This run uses the IHP SG13G2 PDK with a modified .lib file. The gates' delay, capacitance and power values were changed, so the results differ from those of the original IHP SG13G2. The other PDK files (.lef, .gds, wire RC) are unchanged.

[config.mk]
export PLATFORM = ihp-sg13g2
export DESIGN_NAME = mccoy_stepper
export DESIGN_NICKNAME = d
export VERILOG_FILES = /design/src/rtl/mccoy_pkg.sv /design/src/rtl/mccoy_instr_fifo.sv /design/src/rtl/mccoy_stepper.sv
export SDC_FILE = /design/constraint.sdc
export NUM_CORES = 1
export LEC_CHECK = 0
export BUFFER_PORTS_ARGS = -buffer_cell sg13g2_buf_2
export CELL_PAD_IN_SITES_DETAIL_PLACEMENT = 0
export CELL_PAD_IN_SITES_GLOBAL_PLACEMENT = 1
export CORE_UTILIZATION = 39
export DETAILED_ROUTE_END_ITERATION = 8
export GPL_TIMING_DRIVEN = 0
export LIB_FILES = /design/modified/sg13g2_stdcell_typ_1p20V_25C.lib
export PLACE_DENSITY = 0.71
export SLEW_MARGIN = 5
export SYNTH_ARGS = -nofsm -noshare
export SYNTH_HDL_FRONTEND = slang
export SYNTH_SLANG_ARGS = --single-unit
[constraint.sdc]
create_clock -name clk -period 3.5 [get_ports clk]
set_input_delay 0.7 -clock clk [delete_from_list [all_inputs] [get_ports clk]]
set_output_delay 0.7 -clock clk [all_outputs]
set_load 0.1 [all_outputs]
[src/rtl/mccoy_pkg.sv]
// Shared types and constants for the McCoy core stepper.
// The core pins pack clock, reset and instruction into one 8-bit io_in word.
package mccoy_pkg;
  localparam int IW             = 6;
  localparam int CORE_CLK_BIT   = 7;
  localparam int CORE_RST_BIT   = 6;
  localparam int INSTR_SEQ_CLKS = 6;
  localparam int RST_SEQ_CLKS   = 3;

  typedef enum logic [3:0] {
    S_IDLE, S_SETUP, S_HI, S_HI_CAP, S_LO, S_LO_CAP,
    S_RST_SETUP, S_RST_HI, S_RST_LO
  } state_e;

  function automatic logic [7:0] io_word(input logic clk_b, input logic rst_b,
                                         input logic [IW-1:0] ins);
    logic [7:0] w;
    w = {2'b00, ins};
    w[CORE_CLK_BIT] = clk_b;
    w[CORE_RST_BIT] = rst_b;
    return w;
  endfunction
endpackage

[src/rtl/mccoy_instr_fifo.sv]
// Small instruction FIFO; pointers wrap naturally because DEPTH is a power of two.
module mccoy_instr_fifo #(
  parameter  int DEPTH = 4,
  parameter  int IW    = 6,
  localparam int AW    = $clog2(DEPTH),
  localparam int CW    = $clog2(DEPTH + 1)
) (
  input  logic          clk,
  input  logic          reset,
  input  logic          push,
  input  logic [IW-1:0] push_data,
  input  logic          pop,
  output logic [IW-1:0] pop_data,
  output logic [CW-1:0] count,
  output logic          full,
  output logic          empty
);
  logic [DEPTH-1:0][IW-1:0] mem_q, mem_d;
  logic [AW-1:0] wr_ptr_q, wr_ptr_d, rd_ptr_q, rd_ptr_d;
  logic [CW-1:0] count_q, count_d;
  logic do_push, do_pop;

  assign full     = (count_q == CW'(DEPTH));
  assign empty    = (count_q == '0);
  assign do_push  = push & ~full;
  assign do_pop   = pop & ~empty;
  assign pop_data = mem_q[rd_ptr_q];
  assign count    = count_q;

  always_comb begin
    mem_d    = mem_q;
    wr_ptr_d = wr_ptr_q + AW'(do_push);
    rd_ptr_d = rd_ptr_q + AW'(do_pop);
    count_d  = count_q + CW'(do_push) - CW'(do_pop);
    if (do_push) mem_d[wr_ptr_q] = push_data;
  end

  always_ff @(posedge clk or negedge reset) begin
    if (!reset) begin
      mem_q    <= '0;
      wr_ptr_q <= '0;
      rd_ptr_q <= '0;
      count_q  <= '0;
    end else begin
      mem_q    <= mem_d;
      wr_ptr_q <= wr_ptr_d;
      rd_ptr_q <= rd_ptr_d;
      count_q  <= count_d;
    end
  end
endmodule

[src/rtl/mccoy_stepper.sv]
// Steps one McCoy core: each instruction is one slow core clock built from six
// system clocks; PC is sampled in the high phase, x8 in the low phase.
module mccoy_stepper #(
  parameter  int DEPTH = 4,
  parameter  int IW    = mccoy_pkg::IW,
  localparam int CW    = $clog2(DEPTH + 1)
) (
  input  logic          clk,
  input  logic          reset,
  input  logic          instr_valid,
  output logic          instr_ready,
  input  logic [IW-1:0] instr_data,
  input  logic          core_rst_req,
  output logic [7:0]    core_io_in,
  input  logic [7:0]    core_io_out,
  output logic          res_valid,
  input  logic          res_ready,
  output logic [IW-1:0] res_pc,
  output logic [IW-1:0] res_x8,
  output logic          busy,
  output logic [CW-1:0] fifo_count
);
  import mccoy_pkg::*;

  state_e        state_q, state_d;
  logic [IW-1:0] instr_q, instr_d, res_pc_q, res_pc_d, res_x8_q, res_x8_d;
  logic          rst_pend_q, rst_pend_d, res_valid_q, res_valid_d;
  logic [7:0]    io_q, io_d;
  logic          pop, fifo_full, fifo_empty;
  logic [IW-1:0] fifo_head;

  mccoy_instr_fifo #(.DEPTH(DEPTH), .IW(IW)) u_fifo (
    .clk(clk), .reset(reset),
    .push(instr_valid), .push_data(instr_data),
    .pop(pop), .pop_data(fifo_head),
    .count(fifo_count), .full(fifo_full), .empty(fifo_empty)
  );

  assign instr_ready = ~fifo_full;
  assign core_io_in  = io_q;
  assign res_valid   = res_valid_q;
  assign res_pc      = res_pc_q;
  assign res_x8      = res_x8_q;
  assign busy        = (state_q != S_IDLE) | rst_pend_q;

  always_comb begin
    state_d     = state_q;
    instr_d     = instr_q;
    rst_pend_d  = rst_pend_q;
    res_valid_d = res_valid_q;
    res_pc_d    = res_pc_q;
    res_x8_d    = res_x8_q;
    pop         = 1'b0;
    if (res_valid_q && res_ready) res_valid_d = 1'b0;
    // A reset request mid-instruction is remembered and served at the next IDLE
    if (core_rst_req && state_q != S_IDLE) rst_pend_d = 1'b1;
    case (state_q)
      S_IDLE: begin
        if (rst_pend_q || core_rst_req) begin
          state_d    = S_RST_SETUP;
          rst_pend_d = 1'b0;
        end else if (!fifo_empty && !res_valid_q) begin
          pop     = 1'b1;
          instr_d = fifo_head;
          state_d = S_SETUP;
        end
      end
      S_SETUP:     state_d = S_HI;
      S_HI:        state_d = S_HI_CAP;
      S_HI_CAP: begin
        res_pc_d = core_io_out[IW-1:0];
        state_d  = S_LO;
      end
      S_LO:        state_d = S_LO_CAP;
      S_LO_CAP: begin
        res_x8_d    = core_io_out[IW-1:0];
        res_valid_d = 1'b1;
        state_d     = S_IDLE;
      end
      S_RST_SETUP: state_d = S_RST_HI;
      S_RST_HI:    state_d = S_RST_LO;
      S_RST_LO:    state_d = S_IDLE;
      default:     state_d = S_IDLE;
    endcase

    // Pins are decoded from the next state so they are registered with it
    case (state_d)
      S_SETUP, S_LO, S_LO_CAP: io_d = io_word(1'b0, 1'b0, instr_d);
      S_HI, S_HI_CAP:          io_d = io_word(1'b1, 1'b0, instr_d);
      S_RST_SETUP, S_RST_LO:   io_d = io_word(1'b0, 1'b1, '0);
      S_RST_HI:                io_d = io_word(1'b1, 1'b1, '0);
      default:                 io_d = 8'h00;
    endcase
  end

  always_ff @(posedge clk or negedge reset) begin
    if (!reset) begin
      state_q     <= S_IDLE;
      instr_q     <= '0;
      rst_pend_q  <= 1'b0;
      res_valid_q <= 1'b0;
      res_pc_q    <= '0;
      res_x8_q    <= '0;
      io_q        <= 8'h00;
    end else begin
      state_q     <= state_d;
      instr_q     <= instr_d;
      rst_pend_q  <= rst_pend_d;
      res_valid_q <= res_valid_d;
      res_pc_q    <= res_pc_d;
      res_x8_q    <= res_x8_d;
      io_q        <= io_d;
    end
  end
endmodule
[ihp-sg13g2_excerpts/config.mk]
# From ihp-sg13g2/config.mk (excerpt)
# The design's config.mk overrides what is set with ?=.
export DONT_USE_CELLS += \
sg13g2_lgcp_1 \
sg13g2_sighold \
sg13g2_slgcp_1 \
sg13g2_dfrbp_2
export CORE_MARGIN ?= 17.5
export PLACE_DENSITY ?= 0.65
export MIN_ROUTING_LAYER    ?= Metal2
export MAX_ROUTING_LAYER    ?= Metal5
[ihp-sg13g2_excerpts/tech.lef]
# From ihp-sg13g2/lef/sg13g2_tech.lef (excerpt)
LAYER Metal2
  TYPE ROUTING ;
  DIRECTION VERTICAL ;
  PITCH 0.48 ;
  WIDTH 0.20 ;
END Metal2
LAYER Metal3
  TYPE ROUTING ;
  DIRECTION HORIZONTAL ;
  PITCH 0.42 ;
  WIDTH 0.20 ;
END Metal3
LAYER Metal4
  TYPE ROUTING ;
  DIRECTION VERTICAL ;
  PITCH 0.48 ;
  WIDTH 0.20 ;
END Metal4
LAYER Metal5
  TYPE ROUTING ;
  DIRECTION HORIZONTAL ;
  PITCH 0.42 ;
  WIDTH 0.20 ;
END Metal5
# From ihp-sg13g2/lef/sg13g2_stdcell.lef (excerpt)
SITE CoreSite
  CLASS CORE ;
  SIZE 0.48 BY 3.78 ;
END CoreSite
[ihp-sg13g2_excerpts/setRC.tcl]
# From ihp-sg13g2/setRC.tcl (excerpt)
# Resistance in kohm and capacitance in pF, per um of wire. Final timing uses extracted values instead.
set_layer_rc -layer Metal2 -resistance 2.53519E-03 -capacitance 1.69121E-04
set_layer_rc -layer Metal3 -resistance 1.54329E-03 -capacitance 1.82832E-04
set_layer_rc -layer Metal4 -resistance 6.31424E-04 -capacitance 1.66454E-04
set_layer_rc -layer Metal5 -resistance 6.84051E-04 -capacitance 8.57431E-05
set_wire_rc -signal -resistance 2.07259E-03 -capacitance 1.73072E-04
set_wire_rc -clock -resistance 2.48603E-03 -capacitance 1.44812E-04
[ihp-sg13g2_excerpts/modified/cells.lib]
/* modified .lib (not the original values) */
/* An excerpt, not the whole library; the values are the modified ones that the flow read. It holds,
   for a selection of cell families, the type with the most total area after synthesis of run 1. It
   also covers part of the worst setup path after layout of run 1. Delay tables are given for some
   arcs of that path, cut to the rows and columns near its slews and loads. The other tables are
   samples, cut to their first index points. Other cells, attributes and tables are omitted. */
/* /design/modified/sg13g2_stdcell_typ_1p20V_25C.lib (modified) */
library (sg13g2_stdcell_typ_1p20V_25C) {
  delay_model : table_lookup;
  capacitive_load_unit (1,pf);
  leakage_power_unit : "1pW";
  time_unit : "1ns";
  voltage_unit : "1V";
  nom_voltage : 1.2;
  power_lut_template (POWER_7x7ds1) {
    variable_1 : input_transition_time;
    variable_2 : total_output_net_capacitance;
  }
  lu_table_template (TIMING_DELAY_7x7ds1) {
    variable_1 : input_net_transition;
    variable_2 : total_output_net_capacitance;
  }
  power_lut_template (passive_POWER_7x1ds1) {
    variable_1 : input_transition_time;
  }
  cell (sg13g2_a21oi_1) {
    area : 9.072;
    cell_leakage_power : 177.439;
    pin (Y) {
      direction : "output";
      function : "!((A1*A2)+B1)";
      max_capacitance : 0.3;
      timing () {
        related_pin : "A1";
        timing_sense : negative_unate;
        timing_type : combinational;
        cell_rise (TIMING_DELAY_7x7ds1) {
          index_1 ("0.0186, 0.0966, 0.174");
          index_2 ("0.001, 0.0234");
          values ( \
            "0.0347135, 0.13224", \
            "0.0537594, 0.15626", \
            "0.0641851, 0.176454" \
          );
        }
      }
    }
    pin (A1) {
      direction : "input";
      capacitance : 0.00394824;
      rise_capacitance : 0.00391156;
      fall_capacitance : 0.00398492;
    }
    pin (A2) {
      direction : "input";
      capacitance : 0.00399483;
      rise_capacitance : 0.00405552;
      fall_capacitance : 0.00393414;
    }
    pin (B1) {
      direction : "input";
      capacitance : 0.00377056;
      rise_capacitance : 0.00386293;
      fall_capacitance : 0.0036782;
    }
  }
  cell (sg13g2_and2_1) {
    area : 9.072;
    cell_leakage_power : 181.645;
    pin (X) {
      direction : "output";
      function : "(A*B)";
      max_capacitance : 0.3;
      timing () {
        related_pin : "A";
        timing_sense : positive_unate;
        timing_type : combinational;
        cell_rise (TIMING_DELAY_7x7ds1) {
          index_1 ("0.0186, 0.0966");
          index_2 ("0.001, 0.0234, 0.039");
          values ( \
            "0.0477342, 0.097259, 0.128725", \
            "0.0709108, 0.121136, 0.152548" \
          );
        }
      }
    }
    pin (A) {
      direction : "input";
      capacitance : 0.00358501;
      rise_capacitance : 0.00358756;
      fall_capacitance : 0.00358244;
    }
    pin (B) {
      direction : "input";
      capacitance : 0.00357593;
      rise_capacitance : 0.00365119;
      fall_capacitance : 0.00350066;
    }
  }
  cell (sg13g2_buf_1) {
    area : 7.2576;
    pin (X) {
      direction : "output";
      function : "A";
      max_capacitance : 0.3;
      timing () {
        related_pin : "A";
        timing_sense : positive_unate;
        timing_type : combinational;
        cell_fall (TIMING_DELAY_7x7ds1) {
          index_1 ("0.0186, 0.0966, 0.174");
          index_2 ("0.0234, 0.039");
          values ( \
            "0.106812, 0.141346", \
            "0.140715, 0.175314", \
            "0.161829, 0.196537" \
          );
        }
      }
    }
    pin (A) {
      direction : "input";
      capacitance : 0.0026708;
      rise_capacitance : 0.00270542;
      fall_capacitance : 0.00263618;
    }
  }
  cell (sg13g2_buf_2) {
    area : 9.072;
    pin (X) {
      direction : "output";
      function : "A";
      max_capacitance : 0.6;
      timing () {
        related_pin : "A";
        timing_sense : positive_unate;
        timing_type : combinational;
        cell_fall (TIMING_DELAY_7x7ds1) {
          index_1 ("0.0186, 0.0966");
          index_2 ("0.078, 0.1296, 0.216");
          values ( \
            "0.156129, 0.213033, 0.307966", \
            "0.193418, 0.250288, 0.345191" \
          );
        }
      }
    }
    pin (A) {
      direction : "input";
      capacitance : 0.00309073;
      rise_capacitance : 0.00314234;
      fall_capacitance : 0.00303911;
    }
  }
  cell (sg13g2_buf_8) {
    area : 23.5872;
    cell_leakage_power : 1080.6;
    pin (X) {
      direction : "output";
      function : "A";
      max_capacitance : 2.4;
      timing () {
        related_pin : "A";
        timing_sense : positive_unate;
        timing_type : combinational;
        cell_fall (TIMING_DELAY_7x7ds1) {
          index_1 ("0.0186, 0.0966, 0.174");
          index_2 ("0.001, 0.1872, 0.312");
          values ( \
            "0.0624104, 0.127298, 0.162659", \
            "0.099196, 0.165281, 0.200702", \
            "0.123688, 0.191915, 0.227351" \
          );
        }
      }
    }
    pin (A) {
      direction : "input";
      capacitance : 0.0101076;
      rise_capacitance : 0.0102764;
      fall_capacitance : 0.00993881;
    }
  }
  cell (sg13g2_dfrbpq_1) {
    area : 48.9888;
    cell_leakage_power : 1041.45;
    pin (Q) {
      direction : "output";
      function : "IQ";
      max_capacitance : 0.3;
      timing () {
        related_pin : "CLK";
        timing_sense : non_unate;
        timing_type : rising_edge;
        cell_fall (TIMING_DELAY_7x7ds1) {
          index_1 ("0.0186, 0.0966");
          index_2 ("0.001, 0.0234");
          values ( \
            "0.131142, 0.17775", \
            "0.16311, 0.209825" \
          );
        }
      }
    }
    pin (CLK) {
      direction : "input";
      capacitance : 0.00407143;
      rise_capacitance : 0.00436494;
      fall_capacitance : 0.00372899;
      internal_power () {
        rise_power (passive_POWER_7x1ds1) {
          index_1 ("0.0186, 0.0966");
          values ( \
            "0.0112677, 0.0108737" \
          );
        }
      }
    }
    pin (D) {
      direction : "input";
      capacitance : 0.00208684;
      rise_capacitance : 0.00207201;
      fall_capacitance : 0.00210169;
    }
    pin (RESET_B) {
      direction : "input";
      capacitance : 0.00747739;
      rise_capacitance : 0.00749199;
      fall_capacitance : 0.00746522;
    }
    ff (IQ,IQN) {
      clear : "RESET_B'";
      clocked_on : "CLK";
      next_state : "D";
    }
  }
  cell (sg13g2_inv_1) {
    area : 5.4432;
    cell_leakage_power : 120.966;
    pin (Y) {
      direction : "output";
      function : "!(A)";
      max_capacitance : 0.3;
      timing () {
        related_pin : "A";
        timing_sense : negative_unate;
        timing_type : combinational;
        cell_rise (TIMING_DELAY_7x7ds1) {
          index_1 ("0.0186, 0.0966");
          index_2 ("0.001, 0.0234");
          values ( \
            "0.0259115, 0.10697", \
            "0.0501901, 0.160498" \
          );
        }
      }
    }
    pin (A) {
      direction : "input";
      capacitance : 0.00295347;
      rise_capacitance : 0.00300678;
      fall_capacitance : 0.00290018;
    }
  }
  cell (sg13g2_mux2_1) {
    area : 18.144;
    cell_leakage_power : 337.484;
    pin (X) {
      direction : "output";
      function : "(!S*A0)+(S*A1)";
      max_capacitance : 0.3;
      timing () {
        related_pin : "A0";
        timing_sense : positive_unate;
        timing_type : combinational;
        cell_rise (TIMING_DELAY_7x7ds1) {
          index_1 ("0.0186, 0.0966");
          index_2 ("0.001, 0.0234, 0.039");
          values ( \
            "0.0575442, 0.108982, 0.141314", \
            "0.0834113, 0.135091, 0.167494" \
          );
        }
      }
      internal_power () {
        related_pin : "S";
        rise_power (POWER_7x7ds1) {
          index_1 ("0.0186, 0.0966");
          index_2 ("0.001, 0.0234");
          values ( \
            "0.008986, 0.0093628", \
            "0.00889558, 0.00925326" \
          );
        }
      }
    }
    pin (A0) {
      direction : "input";
      capacitance : 0.00316983;
      rise_capacitance : 0.00321823;
      fall_capacitance : 0.00312141;
    }
    pin (A1) {
      direction : "input";
      capacitance : 0.00328846;
      rise_capacitance : 0.00333667;
      fall_capacitance : 0.00324024;
    }
    pin (S) {
      direction : "input";
      capacitance : 0.00575735;
      rise_capacitance : 0.00581011;
      fall_capacitance : 0.00570459;
    }
  }
  cell (sg13g2_nand2_1) {
    area : 7.2576;
    cell_leakage_power : 135.68;
    pin (Y) {
      direction : "output";
      function : "!(A*B)";
      max_capacitance : 0.3;
    }
    pin (A) {
      direction : "input";
      capacitance : 0.00291479;
      rise_capacitance : 0.00295692;
      fall_capacitance : 0.00287266;
    }
    pin (B) {
      direction : "input";
      capacitance : 0.0030079;
      rise_capacitance : 0.00312699;
      fall_capacitance : 0.0028888;
    }
  }
  cell (sg13g2_nand2b_1) {
    area : 9.072;
    pin (Y) {
      direction : "output";
      function : "!(!A_N*B)";
      max_capacitance : 0.3;
      timing () {
        related_pin : "B";
        timing_sense : negative_unate;
        timing_type : combinational;
        cell_fall (TIMING_DELAY_7x7ds1) {
          index_1 ("0.0966, 0.174, 0.3294");
          index_2 ("0.001, 0.0234");
          values ( \
            "0.0556639, 0.152849", \
            "0.0686376, 0.180936", \
            "0.0855468, 0.227291" \
          );
        }
      }
    }
    pin (A_N) {
      direction : "input";
      capacitance : 0.0022646;
      rise_capacitance : 0.00229482;
      fall_capacitance : 0.00223438;
    }
    pin (B) {
      direction : "input";
      capacitance : 0.00305562;
      rise_capacitance : 0.00317515;
      fall_capacitance : 0.00293611;
    }
  }
  cell (sg13g2_nor2_1) {
    area : 7.2576;
    cell_leakage_power : 156.725;
    pin (Y) {
      direction : "output";
      function : "!(A+B)";
      max_capacitance : 0.3;
    }
    pin (A) {
      direction : "input";
      capacitance : 0.00443939;
      rise_capacitance : 0.00439778;
      fall_capacitance : 0.004481;
    }
    pin (B) {
      direction : "input";
      capacitance : 0.00426183;
      rise_capacitance : 0.00436944;
      fall_capacitance : 0.0041542;
    }
  }
  cell (sg13g2_nor4_1) {
    area : 10.8864;
    pin (Y) {
      direction : "output";
      function : "!(A+B+C+D)";
      max_capacitance : 0.3;
      timing () {
        related_pin : "B";
        timing_sense : negative_unate;
        timing_type : combinational;
        cell_rise (TIMING_DELAY_7x7ds1) {
          index_1 ("0.0966, 0.174, 0.3294");
          index_2 ("0.001, 0.0234");
          values ( \
            "0.111549, 0.331368", \
            "0.125292, 0.348591", \
            "0.144678, 0.38147" \
          );
        }
      }
    }
    pin (A) {
      direction : "input";
      capacitance : 0.00436065;
      rise_capacitance : 0.0043105;
      fall_capacitance : 0.00441079;
    }
    pin (B) {
      direction : "input";
      capacitance : 0.00438438;
      rise_capacitance : 0.00437105;
      fall_capacitance : 0.0043977;
    }
    pin (C) {
      direction : "input";
      capacitance : 0.0043396;
      rise_capacitance : 0.00435981;
      fall_capacitance : 0.00431938;
    }
    pin (D) {
      direction : "input";
      capacitance : 0.00413558;
      rise_capacitance : 0.00426971;
      fall_capacitance : 0.00400147;
    }
  }
  cell (sg13g2_o21ai_1) {
    area : 9.072;
    cell_leakage_power : 255.813;
    pin (Y) {
      direction : "output";
      function : "!((A1+A2)*B1)";
      max_capacitance : 0.3;
      timing () {
        related_pin : "A1";
        timing_sense : negative_unate;
        timing_type : combinational;
        cell_rise (TIMING_DELAY_7x7ds1) {
          index_1 ("0.0186, 0.0966");
          index_2 ("0.001, 0.0234");
          values ( \
            "0.0594889, 0.199028", \
            "0.08486, 0.227868" \
          );
        }
      }
      internal_power () {
        related_pin : "B1";
        rise_power (POWER_7x7ds1) {
          index_1 ("0.0186, 0.0966");
          index_2 ("0.001, 0.0234, 0.039");
          values ( \
            "0.00253743, 0.0033069, 0.00329548", \
            "0.00230764, 0.00295326, 0.00301165" \
          );
        }
      }
    }
    pin (A1) {
      direction : "input";
      capacitance : 0.00364127;
      rise_capacitance : 0.00374131;
      fall_capacitance : 0.00354123;
    }
    pin (A2) {
      direction : "input";
      capacitance : 0.00360785;
      rise_capacitance : 0.00380974;
      fall_capacitance : 0.00340595;
    }
    pin (B1) {
      direction : "input";
      capacitance : 0.0034664;
      rise_capacitance : 0.00356359;
      fall_capacitance : 0.00336921;
    }
  }
  cell (sg13g2_or2_2) {
    area : 10.8864;
    cell_leakage_power : 220.236;
    pin (X) {
      direction : "output";
      function : "(A+B)";
      max_capacitance : 0.6;
      timing () {
        related_pin : "A";
        timing_sense : positive_unate;
        timing_type : combinational;
        cell_rise (TIMING_DELAY_7x7ds1) {
          index_1 ("0.0186, 0.0966");
          index_2 ("0.001, 0.0468");
          values ( \
            "0.0798929, 0.165824", \
            "0.129746, 0.2166" \
          );
        }
      }
    }
    pin (A) {
      direction : "input";
      capacitance : 0.00287363;
      rise_capacitance : 0.00285991;
      fall_capacitance : 0.00288735;
    }
    pin (B) {
      direction : "input";
      capacitance : 0.00267185;
      rise_capacitance : 0.00273316;
      fall_capacitance : 0.00261053;
    }
  }
  cell (sg13g2_xnor2_1) {
    area : 14.5152;
    cell_leakage_power : 348.633;
    pin (Y) {
      direction : "output";
      function : "!(A^B)";
      max_capacitance : 0.3;
      timing () {
        related_pin : "A";
        timing_sense : non_unate;
        timing_type : combinational;
        cell_rise (TIMING_DELAY_7x7ds1) {
          index_1 ("0.0186, 0.0966");
          index_2 ("0.001, 0.0234");
          values ( \
            "0.0620116, 0.212513", \
            "0.0934091, 0.249185" \
          );
        }
      }
    }
    pin (A) {
      direction : "input";
      capacitance : 0.00579044;
      rise_capacitance : 0.00582463;
      fall_capacitance : 0.00575626;
    }
    pin (B) {
      direction : "input";
      capacitance : 0.00524096;
      rise_capacitance : 0.0052629;
      fall_capacitance : 0.00521902;
    }
  }
}
# results with the modified .lib
======== Use of the excerpt's cells after synthesis of run 1 ========
cells by type
  cell type                      number  area of all instances (µm²)
  dfrbpq_1                       63      3086.3
  mux2_1                         36      653.2
  o21ai_1                        15      136.1
  xnor2_1                        6       87.1
  nand2_1                        10      72.6
  buf_8                          3       70.8
  inv_1                          12      65.3
  nand2b_1                       7       63.5
  nor2_1                         8       58.1
  a21oi_1                        6       54.4
  buf_1                          7       50.8
  nor4_1                         3       32.7
  and2_1                         3       27.2
  or2_2                          2       21.8
  types not in the excerpt (13)  26      471.7
  total                          207     4951.5

======== Slew, load and delay along the final worst setup path of run 1 ========
With extracted wires. A load is pins plus wire; the timer also models wire resistance, so a delay can differ from the table's value at that load.
start of the path
  kind .................................... register to output
  clock arrival at the launching flip-flop .. 0.3508 ns
arc by arc
  cell type  timing arc  transitions   wire delay to the input (ns)  input transition (ns)  output load (pF)  cell delay (ns)
  dfrbpq_1   CLK -> Q    rise -> fall  0.0000                        0.0337                 0.0125            0.1611
  buf_8      A -> X      fall -> fall  0.0002                        0.0396                 0.0117            0.0761
  buf_1      A -> X      fall -> fall  0.0001                        0.0205                 0.0384            0.1405
  nor4_1     B -> Y      fall -> rise  0.0003                        0.1224                 0.0186            0.2898
  nand2b_1   B -> Y      rise -> fall  0.0002                        0.2935                 0.0041            0.1001
  buf_2      A -> X      fall -> fall  0.0000                        0.0622                 0.1028            0.2033
end of the path
  arrival time ............................ 1.3238 ns
  data required time ...................... 2.8000 ns
  setup slack ............................. 1.4762 ns

# results with the modified .lib
==> results of run 1 <==
-- metrics by stage --
stage	power, mW	cell area, um2	setup WS (ns)	hold WS (ns)	instances
floorplan	2.58	4950	1.80	0.244	207
global placement	2.81	5330	1.57	0.251	249
detailed placement	2.83	5430	1.63	0.252	263
CTS	3.42	5840	1.47	0.261	281
global route	3.55	5840	1.35	0.269	281
finish	3.39	5840	1.48	0.257	281
-- sequential cells by signal (all words and copies together), names as in the netlist --
signal	count
res_pc	6
u_fifo.mem_q	24
core_io_in	8
res_x8	6
u_fifo.wr_ptr_q	2
res_valid	1
u_fifo.count	3
state_q	4
rst_pend_q	1
u_fifo.rd_ptr_q	2
instr_q	6
-- worst max-delay path by stage --
stage / start / end / slack (ns)
2_1_floorplan: u_fifo.count[2] / instr_ready / 1.80
3_3_place_gp: reset / core_io_in[6] / 1.57
3_5_place_dp: core_rst_req / instr_q[5] / 1.63
4_1_cts: state_q[1] / busy / 1.47
5_1_grt: state_q[1] / busy / 1.35
6_report: state_q[1] / busy / 1.48
-- worst register-to-register path: stages, from the launching register on --
cell	delay, ns
dfrbpq_1	0.16
buf_8	0.08
buf_1	0.14
or4_2	0.38
nor4_2	0.31
buf_8	0.16
buf_1	0.19
xnor2_1	0.16
-- cells in the final DEF, fill, tap and decap left out, types with 3 or more instances in the layout --
master	n
dfrbpq_1	63
buf_2	42
mux2_1	36
buf_1	21
buf_8	19
o21ai_1	15
inv_1	12
nand2_1	10
nor2_1	8
nand2b_1	7
a21oi_1	6
mux4_1	6
xnor2_1	6
nor3_1	4
nor4_1	3
and2_1	3
-- power breakdown --
part           switching, mW  internal (mW)
sequential             0.125           1.48
combinational          0.747          0.453
clock                  0.238          0.345
total                   1.11           2.28
-- kinds of logic (layout without fill, tap and decap cells) --
| group | after synthesis | after routing | synth area share, % |
|---|---|---|---|
| AO/OA/AOI/OAI | 24 | 24 | 4.69 |
| XOR/XNOR | 6 | 6 | 1.76 |
| buffers and inverters | 22 | 96 | 3.77 |
| flip-flops | 63 | 63 | 62.3 |
| multiplexers | 43 | 43 | 18.2 |
| AND/OR/NAND/NOR | 49 | 49 | 9.23 |
-- final cells by class --
class,count,share of cell area (%)
Timing Repair Buffer,56,8.26
Buffer,10,2.08
Clock buffer,18,6.96
Multi-Input combinational cell,122,28.7
Inverter,12,1.12
Sequential cell,63,52.8
-- metal layers --
metal / up-vias / track usage, %
Metal1: 929 / -
Metal2: 795 / 12.9
Metal3: 5 / 8.87
Metal4: 0 / 0
Metal5: - / 0
==> key figures, run 1 <==
Timing
  • Tcrit/Tclk final: 57.8%
  • Fin. max-slew vios: 0
  • Endpoints failing hold: 0
  • Max Freq: 494 MHz
  • Tmin final: ~2.0 ns
  • RSZ-0062 raised after global routing: false
  • Final setup vio count: 0
  • Setup TNS: 0 ns
  • Rel. slew slack: about 85%
  • Fin Clk Skew: roughly 0.006 ns
  • Tightest Pin Transition: roughly 0.38 ns
  • Max-fanout violation count: 1

Run status
  • Status: finished, violations left
  • Failing checks: max-fanout violations

Synthesis
  • Commonest register cell after synthesis: dfrbpq_1
  • Post-Syn Area: approximately 5000 um2
  • Post-synth top area cell: dfrbpq_1
  • Flops & latches, synth: 63
  • Synth area leaders: dfrbpq_1 (62%), mux2_1 (13%), mux4_1 (4.6%)
  • Mean Syn Cell Area: about 24 um2
  • Most numerous cell in the Yosys netlist: dfrbpq_1
  • Synth Instances: 207
  • Syn Nets: roughly 230
  • Synth cell count leaders: dfrbpq_1 (63), mux2_1 (36), o21ai_1 (15)
  • Synth unique cells: 27
  • Post-synthesis sequential area ratio: ~62%
  • Yosys warns: 1
  • Share of the synthesized area in the top cell type: roughly 62%

Worst setup path
  • CP arrival: between 1 and 1.5 ns
  • Critical Path End Type: primary output
  • Worst path slowest cell: nor4_1
  • Crit Path Category: reg -> out
  • Levels on crit path: 5
  • CP peak stage delay: roughly 0.29 ns
  • Critical R2R Capture: u_fifo.count[0]
  • CP Cell Sequence: buf_8 -> buf_1 -> nor4_1 -> nand2b_1 -> buf_2
  • R2R Setup Slk: 1.81 ns
  • Reg2Reg Depth: 7
  • FF-to-FF Start: state_q[1]
  • Setup crit start kind: flop
  • CP delay by family, top: buffers and inverters
  • Worst path bufs/invs: 3
  • Worst EP required: 2.80 ns
  • Crit-path max FO: 8

Routing
  • Initial DRT Pass Iterations: 4
  • Via Count: around 1.7k
  • Top layer in use: Metal4
  • Routed length on Metal2: 4020 um
  • Final ANT Viol Nets: 0
  • Vias/cell: just over 6
  • DR iter-0 viols: 90
  • Final WL: slightly below 8000 um
  • DR WL Metal3: 3720 um
  • Metal4 routed WL: between 40 and 50 um
  • Drt drc: 0
  • Routed WL per cell: 27.7 um

CTS
  • Num CTS Buffers: 17
  • # resized after CTS: 0
  • Clk sinks: 63
  • Clock tree buffer depth: 2
  • Hold-fix buffer count after cts: 0
  • H-tree levels: 4
  • Post-CTS Setup Bufs: 0
  • TritonCTS clock tree: done
  • Worst-path clk slew: around 0.03 ns
  • Clock latency on the worst-skew pair: approximately 0.35 ns
  • CTS root buf: buf_4

Floorplan
  • Core box area: 12300 um2
  • Io pins: 45
  • N_taps: 0
  • Initial Util: 40.2%
  • Die ar.: between 20000 and 25000 um2
  • DIE WIDTH: roughly 150 um
  • Die Ht: 148 um
  • Row count: 29

Cells and area
  • Fillcell total: 701
  • Multi-input gate area: 1680 um2
  • Layout cell share with drive strength beyond 1: approximately a quarter
  • Antenna cell count: 0
  • NumNets Final: approximately 300
  • Sequential Area: 3090 um2
  • Core Util, Final: ~47%
  • Area delta synth->final: 18.0%

Pwr
  • P per Cell Area: approximately 580 nW/um2
  • Worst vdd ir: ~7700 uV
  • Leakage: approximately 660 nW

Placement
  • GPL Wtd Cong: between 0.4 and 0.5
  • Port Buf Inserts: 42
  • Dpl hpwl: 5640 um

Global routing
  • Antenna violations before repair: 0
  • Gr ovfl total: 0
  • First-pass GRT wire length: around 13000 um
  • Largest net degree at the start of global routing: 17
  • Vias in the first global route: between 1.5k and 2k
  • GRT Util Overall: 5.33%

Flow run
  • Max_cap viols: 0

Hold path
  • Worst hold path startpoint: res_pc[4]
  • Hold Path Cell Cnt: 1
  • Worst hold path type: reg -> reg
  • Hold EP: res_pc[4]
Power figures use the tool's default switching activity.
==> run 2, diff against run 1 <==
--- a/config.mk
+++ b/config.mk
@@ -5,6 +5,7 @@
 export SDC_FILE = /design/constraint.sdc
 export NUM_CORES = 1
 export LEC_CHECK = 0
+export ABC_AREA = 1
 export BUFFER_PORTS_ARGS = -buffer_cell sg13g2_buf_2
 export CELL_PAD_IN_SITES_DETAIL_PLACEMENT = 0
 export CELL_PAD_IN_SITES_GLOBAL_PLACEMENT = 1
@@ -12,7 +13,7 @@
 export DETAILED_ROUTE_END_ITERATION = 8
 export GPL_TIMING_DRIVEN = 0
 export LIB_FILES = /design/modified/sg13g2_stdcell_typ_1p20V_25C.lib
-export PLACE_DENSITY = 0.71
+export PLACE_DENSITY = 0.77
 export SLEW_MARGIN = 5
 export SYNTH_ARGS = -nofsm -noshare
 export SYNTH_HDL_FRONTEND = slang
==> constraint.sdc (replaced) <==
create_clock -name clk -period 1.8 [get_ports clk]
set_input_delay 0.36 -clock clk [delete_from_list [all_inputs] [get_ports clk]]
set_output_delay 0.36 -clock clk [all_outputs]
set_load 0.1 [all_outputs]
# results with the modified .lib
==> key figures, run 2 <==
Run status
  • Status: finished, violations left
  • Failing checks: max-fanout violations

Synthesis
  • Commonest register cell after synthesis: dfrbpq_1
  • Synth Instances: roughly 290
  • Post-synthesis sequential area ratio: between 60% and 70%
  • Most numerous cell in the Yosys netlist: dfrbpq_1
  • Post-synth top area cell: dfrbpq_1
  • Mean Syn Cell Area: approximately 17 um2
  • Yosys warns: 1
  • Synth area leaders: dfrbpq_1 (62%), o21ai_1 (10%), nand2_1 (9.1%)
  • Flops & latches, synth: between 60 and 70
  • Syn Nets: just over 300
  • Synth unique cells: 25
  • Post-Syn Area: between 4000 and 5000 um2
  • Share of the synthesized area in the top cell type: 62.2%
  • Synth cell count leaders: dfrbpq_1 (63), nand2_1 (62), o21ai_1 (57)

Routing
  • Final ANT Viol Nets: 0
  • Initial DRT Pass Iterations: 4
  • Final WL: ~8400 um
  • Vias/cell: approximately 5.7
  • Via Count: between 2k and 2.5k
  • Routed WL per cell: between 20 and 25 um
  • DR iter-0 viols: just over 90
  • Drt drc: 0

Pwr
  • Int Power: between 4 and 5 mW
  • Worst vdd ir: approximately 8000 uV
  • Net switching power figure: about 2.3 mW
  • P per Cell Area: between 1000 and 1500 nW/um2
  • Comb pwr share: a little over a third
  • Leakage: 647 nW
  • Clock power share: around 18%
  • Overall Power: 6.49 mW
  • Switching part of the total: ~36%
  • Reg power frac: between 40% and 50%

Cells and area
  • Area delta synth->final: 18.8%
  • Final instance count without filler cells: 368
  • Layout cell share with drive strength beyond 1: a little under a quarter
  • Max FFs per register: 24
  • Largest Register: u_fifo.mem_q
  • Antenna cell count: 0
  • Commonest non-fill, non-tap cells in the layout: dfrbpq_1 (63), nand2_1 (62), o21ai_1 (57)
  • NumNets Final: around 390
  • Fillcell total: approximately 740
  • Commonest non-fill, non-tap cell in the layout: dfrbpq_1

Placement
  • Inst Count DP: 350
  • Port Buf Inserts: 42
  • Dpl hpwl: 6450 um
  • GPL Wtd Cong: ~0.47

Global routing
  • Largest net degree at the start of global routing: 17
  • GRT Util Overall: 5.55%
  • Gr ovfl total: 0
  • Vias in the first global route: 2155
  • Antenna violations before repair: 0
  • First-pass GRT wire length: about 13000 um

CTS
  • CTS root buf: buf_4
  • H-tree levels: 4
  • Clock latency on the worst-skew pair: between 0.3 and 0.4 ns
  • Num CTS Buffers: 17
  • # resized after CTS: 0
  • Post-CTS Setup Bufs: 0
  • Clk sinks: 63
  • Hold-fix buffer count after cts: 0
  • Clock tree buffer depth: 2
  • TritonCTS clock tree: done
  • Worst-path clk slew: about 0.030 ns

Worst setup path
  • Critical Path End Type: primary output
  • CP peak stage delay: 0.19 ns
  • CP arrival: 1.03 ns
  • Worst EP required: approximately 1.4 ns
  • Worst path slowest cell: buf_2
  • Setup crit start kind: flop
  • R2R Setup Slk: around 0.53 ns
  • CP Cell Sequence: nor2_2 -> nand2_2 -> inv_1 -> nand2b_1 -> buf_2
  • Crit Path Category: reg -> out
  • Crit-path max FO: 6

Timing
  • Tightest Pin Transition: 0.365 ns
  • Hold slack: roughly 0.13 ns
  • Fin. max-slew vios: 0
  • Tcrit/Tclk final: 77.5%
  • Max Freq: a little over 700 MHz
  • Endpoints failing hold: 0
  • Rel. slew slack: between 80% and 90%
  • Max-fanout violation count: 1
  • Final setup vio count: 0
  • RSZ-0062 raised after global routing: false
  • Tmin final: between 1 and 1.5 ns
  • Setup TNS: 0 ns
  • Fin Clk Skew: ~0.0099 ns

Floorplan
  • N_taps: 0
  • Io pins: 45
  • Die Ht: roughly 150 um
  • DIE WIDTH: roughly 150 um
  • Core box area: 12300 um2
  • Row count: 29
  • Die ar.: 21800 um2
  • Initial Util: approximately 40%

Flow run
  • Max_cap viols: 0

Hold path
  • Worst hold path type: in -> reg
run 2: cell types whose count changed after synthesis, moves of 4 or more:
cell      delta
mux2_1      -36
nand2b_1     -6
nand2_1     +52
nand3_1      +7
inv_1       +20
nor2_1       +6
buf_2        +5
nor2_2       +4
nand2_2      +7
o21ai_1     +42
buf_1        -5
xnor2_1      -4
mux4_1       -6
a21oi_1      +6
run 2: final timing paths:
path	startpoint	endpoint	depth (start not counted)
setup reg to reg	u_fifo.rd_ptr_q[0]	core_io_in[5]	9
hold / removal	res_ready	res_valid	2
hold reg to reg	res_x8[1]	res_x8[1]	2
setup / recovery	state_q[3]	busy	5
min in group asynchronous	reset	u_fifo.mem_q[9]	3
max in group asynchronous	reset	u_fifo.wr_ptr_q[1]	4
run 2: per-stage QoR:
step                setup WS (ns)  utilization [%]  cell area [um2]
floorplan                   0.493                -             4960
global placement            0.216             43.4             5340
detailed placement          0.429             44.6             5490
CTS                         0.374             47.9             5890
global route                0.298             47.9             5890
finish                      0.406             47.9             5890
run 2: final cells by class:
type                            count  area, um2  share of cell area, %
Multi-Input combinational cell    181       1570                   26.6
Timing Repair Buffer               62        526                   8.93
Clock buffer                       18        406                   6.90
Sequential cell                    63       3090                   52.4
Inverter                           34        196                   3.33
Buffer                             10        112                   1.91
run 2: worst max-delay path, delay by kind of cell (launching register included):
family                 cells  cell delay (ns)
buffers and inverters      2             0.26
AND/OR/NAND/NOR            3             0.25
flip-flops                 1             0.17
run 2: power by group through the flow:
stage	clock network (mW)	registers [mW]	logic (mW)
2_1_floorplan	0	3.89	0.979
3_3_place_gp	0	3.10	2.23
3_5_place_dp	0	3.10	2.30
4_1_cts	1.16	3.08	2.31
5_1_grt	1.22	3.13	2.45
6_report	1.13	3.08	2.28
run 2: per-layer routing:
metal	up-vias	global-route usage (%)	routed length (um)
Metal3	32	9.13	3720
Metal2	908	13.6	4430
Metal4	4	0	224
Metal1	1146	-	-
Metal5	-	0	36
run 2: cell families (layout without fill, tap and decap cells):
family | count (synthesis) | in the layout | synth area share [%]
buffers and inverters | 44 | 124 | 6.22
AOI/OAI and AO/OA | 73 | 73 | 13.7
and+or+nand+nor | 106 | 106 | 17.3
DFF | 63 | 63 | 62.2
xor gates and xnor gates | 2 | 2 | 0.585
==> run 3, diff against run 2 <==
--- a/config.mk
+++ b/config.mk
@@ -5,7 +5,7 @@
 export SDC_FILE = /design/constraint.sdc
 export NUM_CORES = 1
 export LEC_CHECK = 0
-export ABC_AREA = 1
+export ABC_AREA = 0
 export BUFFER_PORTS_ARGS = -buffer_cell sg13g2_buf_2
 export CELL_PAD_IN_SITES_DETAIL_PLACEMENT = 0
 export CELL_PAD_IN_SITES_GLOBAL_PLACEMENT = 1
@@ -13,7 +13,7 @@
 export DETAILED_ROUTE_END_ITERATION = 8
 export GPL_TIMING_DRIVEN = 0
 export LIB_FILES = /design/modified/sg13g2_stdcell_typ_1p20V_25C.lib
-export PLACE_DENSITY = 0.77
+export PLACE_DENSITY = 0.74
 export SLEW_MARGIN = 5
 export SYNTH_ARGS = -nofsm -noshare
 export SYNTH_HDL_FRONTEND = slang
==> constraint.sdc (replaced) <==
create_clock -name clk -period 1.25 [get_ports clk]
set_input_delay 0.25 -clock clk [delete_from_list [all_inputs] [get_ports clk]]
set_output_delay 0.25 -clock clk [all_outputs]
set_load 0.1 [all_outputs]
# results with the modified .lib
==> key figures, run 3 (synthesized netlist as in run 1, its figures left out) <==
Timing
  • RSZ-0062 raised after global routing: true
  • Fin. max-slew vios: 0
  • Tmin final: between 1 and 1.5 ns
  • Tcrit/Tclk final: a little over nine tenths
  • Tightest Pin Transition: just under 0.4 ns
  • Max Freq: between 800 and 900 MHz
  • Fin Clk Skew: 0.00313 ns
  • Hold slack: ~0.068 ns
  • Max-fanout violation count: 1
  • Rel. slew slack: between 80 and 90%
  • Final setup vio count: 0
  • Endpoints failing hold: 0

Worst setup path
  • R2R Setup Slk: roughly 0.080 ns
  • Worst path bufs/invs: 2
  • CP arrival: 0.97 ns
  • Crit Path Category: reg -> out
  • Crit-path max FO: 5
  • Worst EP required: 1.00 ns
  • CP peak stage delay: 0.17 ns
  • Setup crit start kind: flop
  • CP Cell Sequence: buf_16 -> nor4_2 -> nand2b_1 -> buf_8
  • Worst path slowest cell: dfrbpq_2
  • CP delay by family, top: simple AND/OR/NAND/NOR gates
  • Critical Path End Type: primary output

Floorplan
  • Die ar.: ~22000 um2
  • Io pins: 45
  • Row count: 29
  • N_taps: 0
  • Die Ht: 148 um
  • Initial Util: roughly two fifths
  • Core box area: approximately 12000 um2
  • DIE WIDTH: between 100 and 150 um

Cells and area
  • NumNets Final: ~320
  • Cell area after layout: roughly 6200 um2
  • Commonest non-fill, non-tap cells in the layout: dfrbpq_1 (58), buf_1 (45), buf_2 (43)
  • Layout cell share with drive strength beyond 1: 28.2%
  • Largest Register: u_fifo.mem_q
  • Commonest non-fill, non-tap cell in the layout: dfrbpq_1
  • Core Util, Final: 50.7%
  • Max FFs per register: 24
  • Area delta synth->final: 26.1%
  • Antenna cell count: 0
  • Fillcell total: 678

CTS
  • Clk sinks: 63
  • Worst-path clk slew: ~0.04 ns
  • Clock latency on the worst-skew pair: approximately 0.35 ns
  • Clock tree buffer depth: 2
  • H-tree levels: 4
  • Num CTS Buffers: 17
  • CTS root buf: buf_4
  • TritonCTS clock tree: done

Global routing
  • Metal4 Use GR: 0%
  • First-pass GRT wire length: ~13000 um
  • Largest net degree at the start of global routing: 17
  • Antenna violations before repair: 0
  • Metal3 Usage GRT: a little under a tenth
  • Vias in the first global route: roughly 2k
  • Gr ovfl total: 0
  • GRT Max-Usage Layer: Metal2
  • GRT Util Overall: between 5 and 6%
  • GR Layer Usage Metal2: 13.4%

Routing
  • Final ANT Viol Nets: 0
  • Initial DRT Pass Iterations: 4
  • DR iter-0 viols: 72
  • Routed WL per cell: around 26 um
  • Drt drc: 0
  • Vias/cell: between 5 and 6
  • Via Count: ~1.8k
  • Final WL: approximately 8200 um

Hold path
  • Worst hold path type: in -> reg

Pwr
  • Switching part of the total: about 33%
  • P per Cell Area: between 1500 and 2000 nW/um2
  • Comb pwr share: a little over a third
  • Worst vdd ir: 12500 uV
  • Clock power share: 18.2%
  • Int Power: roughly 6.7 mW
  • Reg power frac: between 40 and 50%
  • Net switching power figure: 3.26 mW
  • Leakage: around 640 nW
  • Overall Power: roughly 9.9 mW

Placement
  • Port Buf Inserts: 42
  • GPL Wtd Cong: approximately 0.45
  • Placed cell area: about 5400 um2
  • Dpl hpwl: between 5000 and 6000 um

Flow run
  • Max_cap viols: 0

Run status
  • Failing checks: max-fanout violations
  • Status: finished, violations left
[run 3: cell count changes in the layout (fill, tap and decap cells not counted), sizes merged, moves of 10 or more]
cell and change:
inv -22, o21ai -42, nand2 -59, mux2 +37
buf +24, nor2 -10
[run 3: final timing paths]
kind	startpoint	to	cells past startpoint
min in group asynchronous	reset	u_fifo.mem_q[6]	2
setup / recovery	state_q[0]	busy	4
hold / removal	core_io_out[4]	res_x8[4]	2
setup reg to reg	state_q[0]	core_io_in[5]	8
hold reg to reg	res_x8[0]	res_x8[0]	1
max in group asynchronous	reset	u_fifo.mem_q[14]	4
[run 3: metrics by stage]
step                      cells  setup slack [ns]  TNS [ns]
final                       312            0.0288         0
after global routing        312           -0.0429   -0.0429
after CTS                   301           0.00897         0
after detailed placement    264            -0.416     -4.95
after global placement      249            -0.230    -13.22
after floorplan             207            0.0194         0
[run 3: area by class of cell]
type	instances	area, um2	share of cell area [%]
multi-input cells	122	1730	27.7
clock buffers	32	508	8.14
inverters	12	65.3	1.05
flip-flops and latches	63	3100	49.6
plain buffers	7	67.1	1.08
repair buffers	76	778	12.5
[run 3: worst register-to-register path, stage by stage, from the launching register on]
cell	delay (ns)
dfrbpq_2	0.17
buf_16	0.08
or4_2	0.31
nor4_2	0.14
buf_2	0.11
buf_8	0.07
buf_8	0.07
nand2_1	0.06
o21ai_1	0.04
[run 3: metal layers]
metal   share of wire [%]  wire, um
Metal5                  0         0
Metal4               0.26        21
Metal3                 47      3840
Metal2                 53      4360
[run 3: power groups by stage]
stage	Combinational, mW	Sequential, mW	Clock, mW
global placement	3.31	4.55	0
detailed placement	3.39	4.54	0
floorplan	1.61	5.62	0
CTS	3.50	4.55	1.84
global route	3.81	4.62	1.94
finish	3.58	4.54	1.81
[run 3: timing repair]
action,CTS,global route
gates resized for setup,19,11
cloned,0,0
pin swaps,3,4
setup buffers,8,10
hold buffers,0,1
hold endpoints to repair,0,1
setup endpoints to repair,24,37
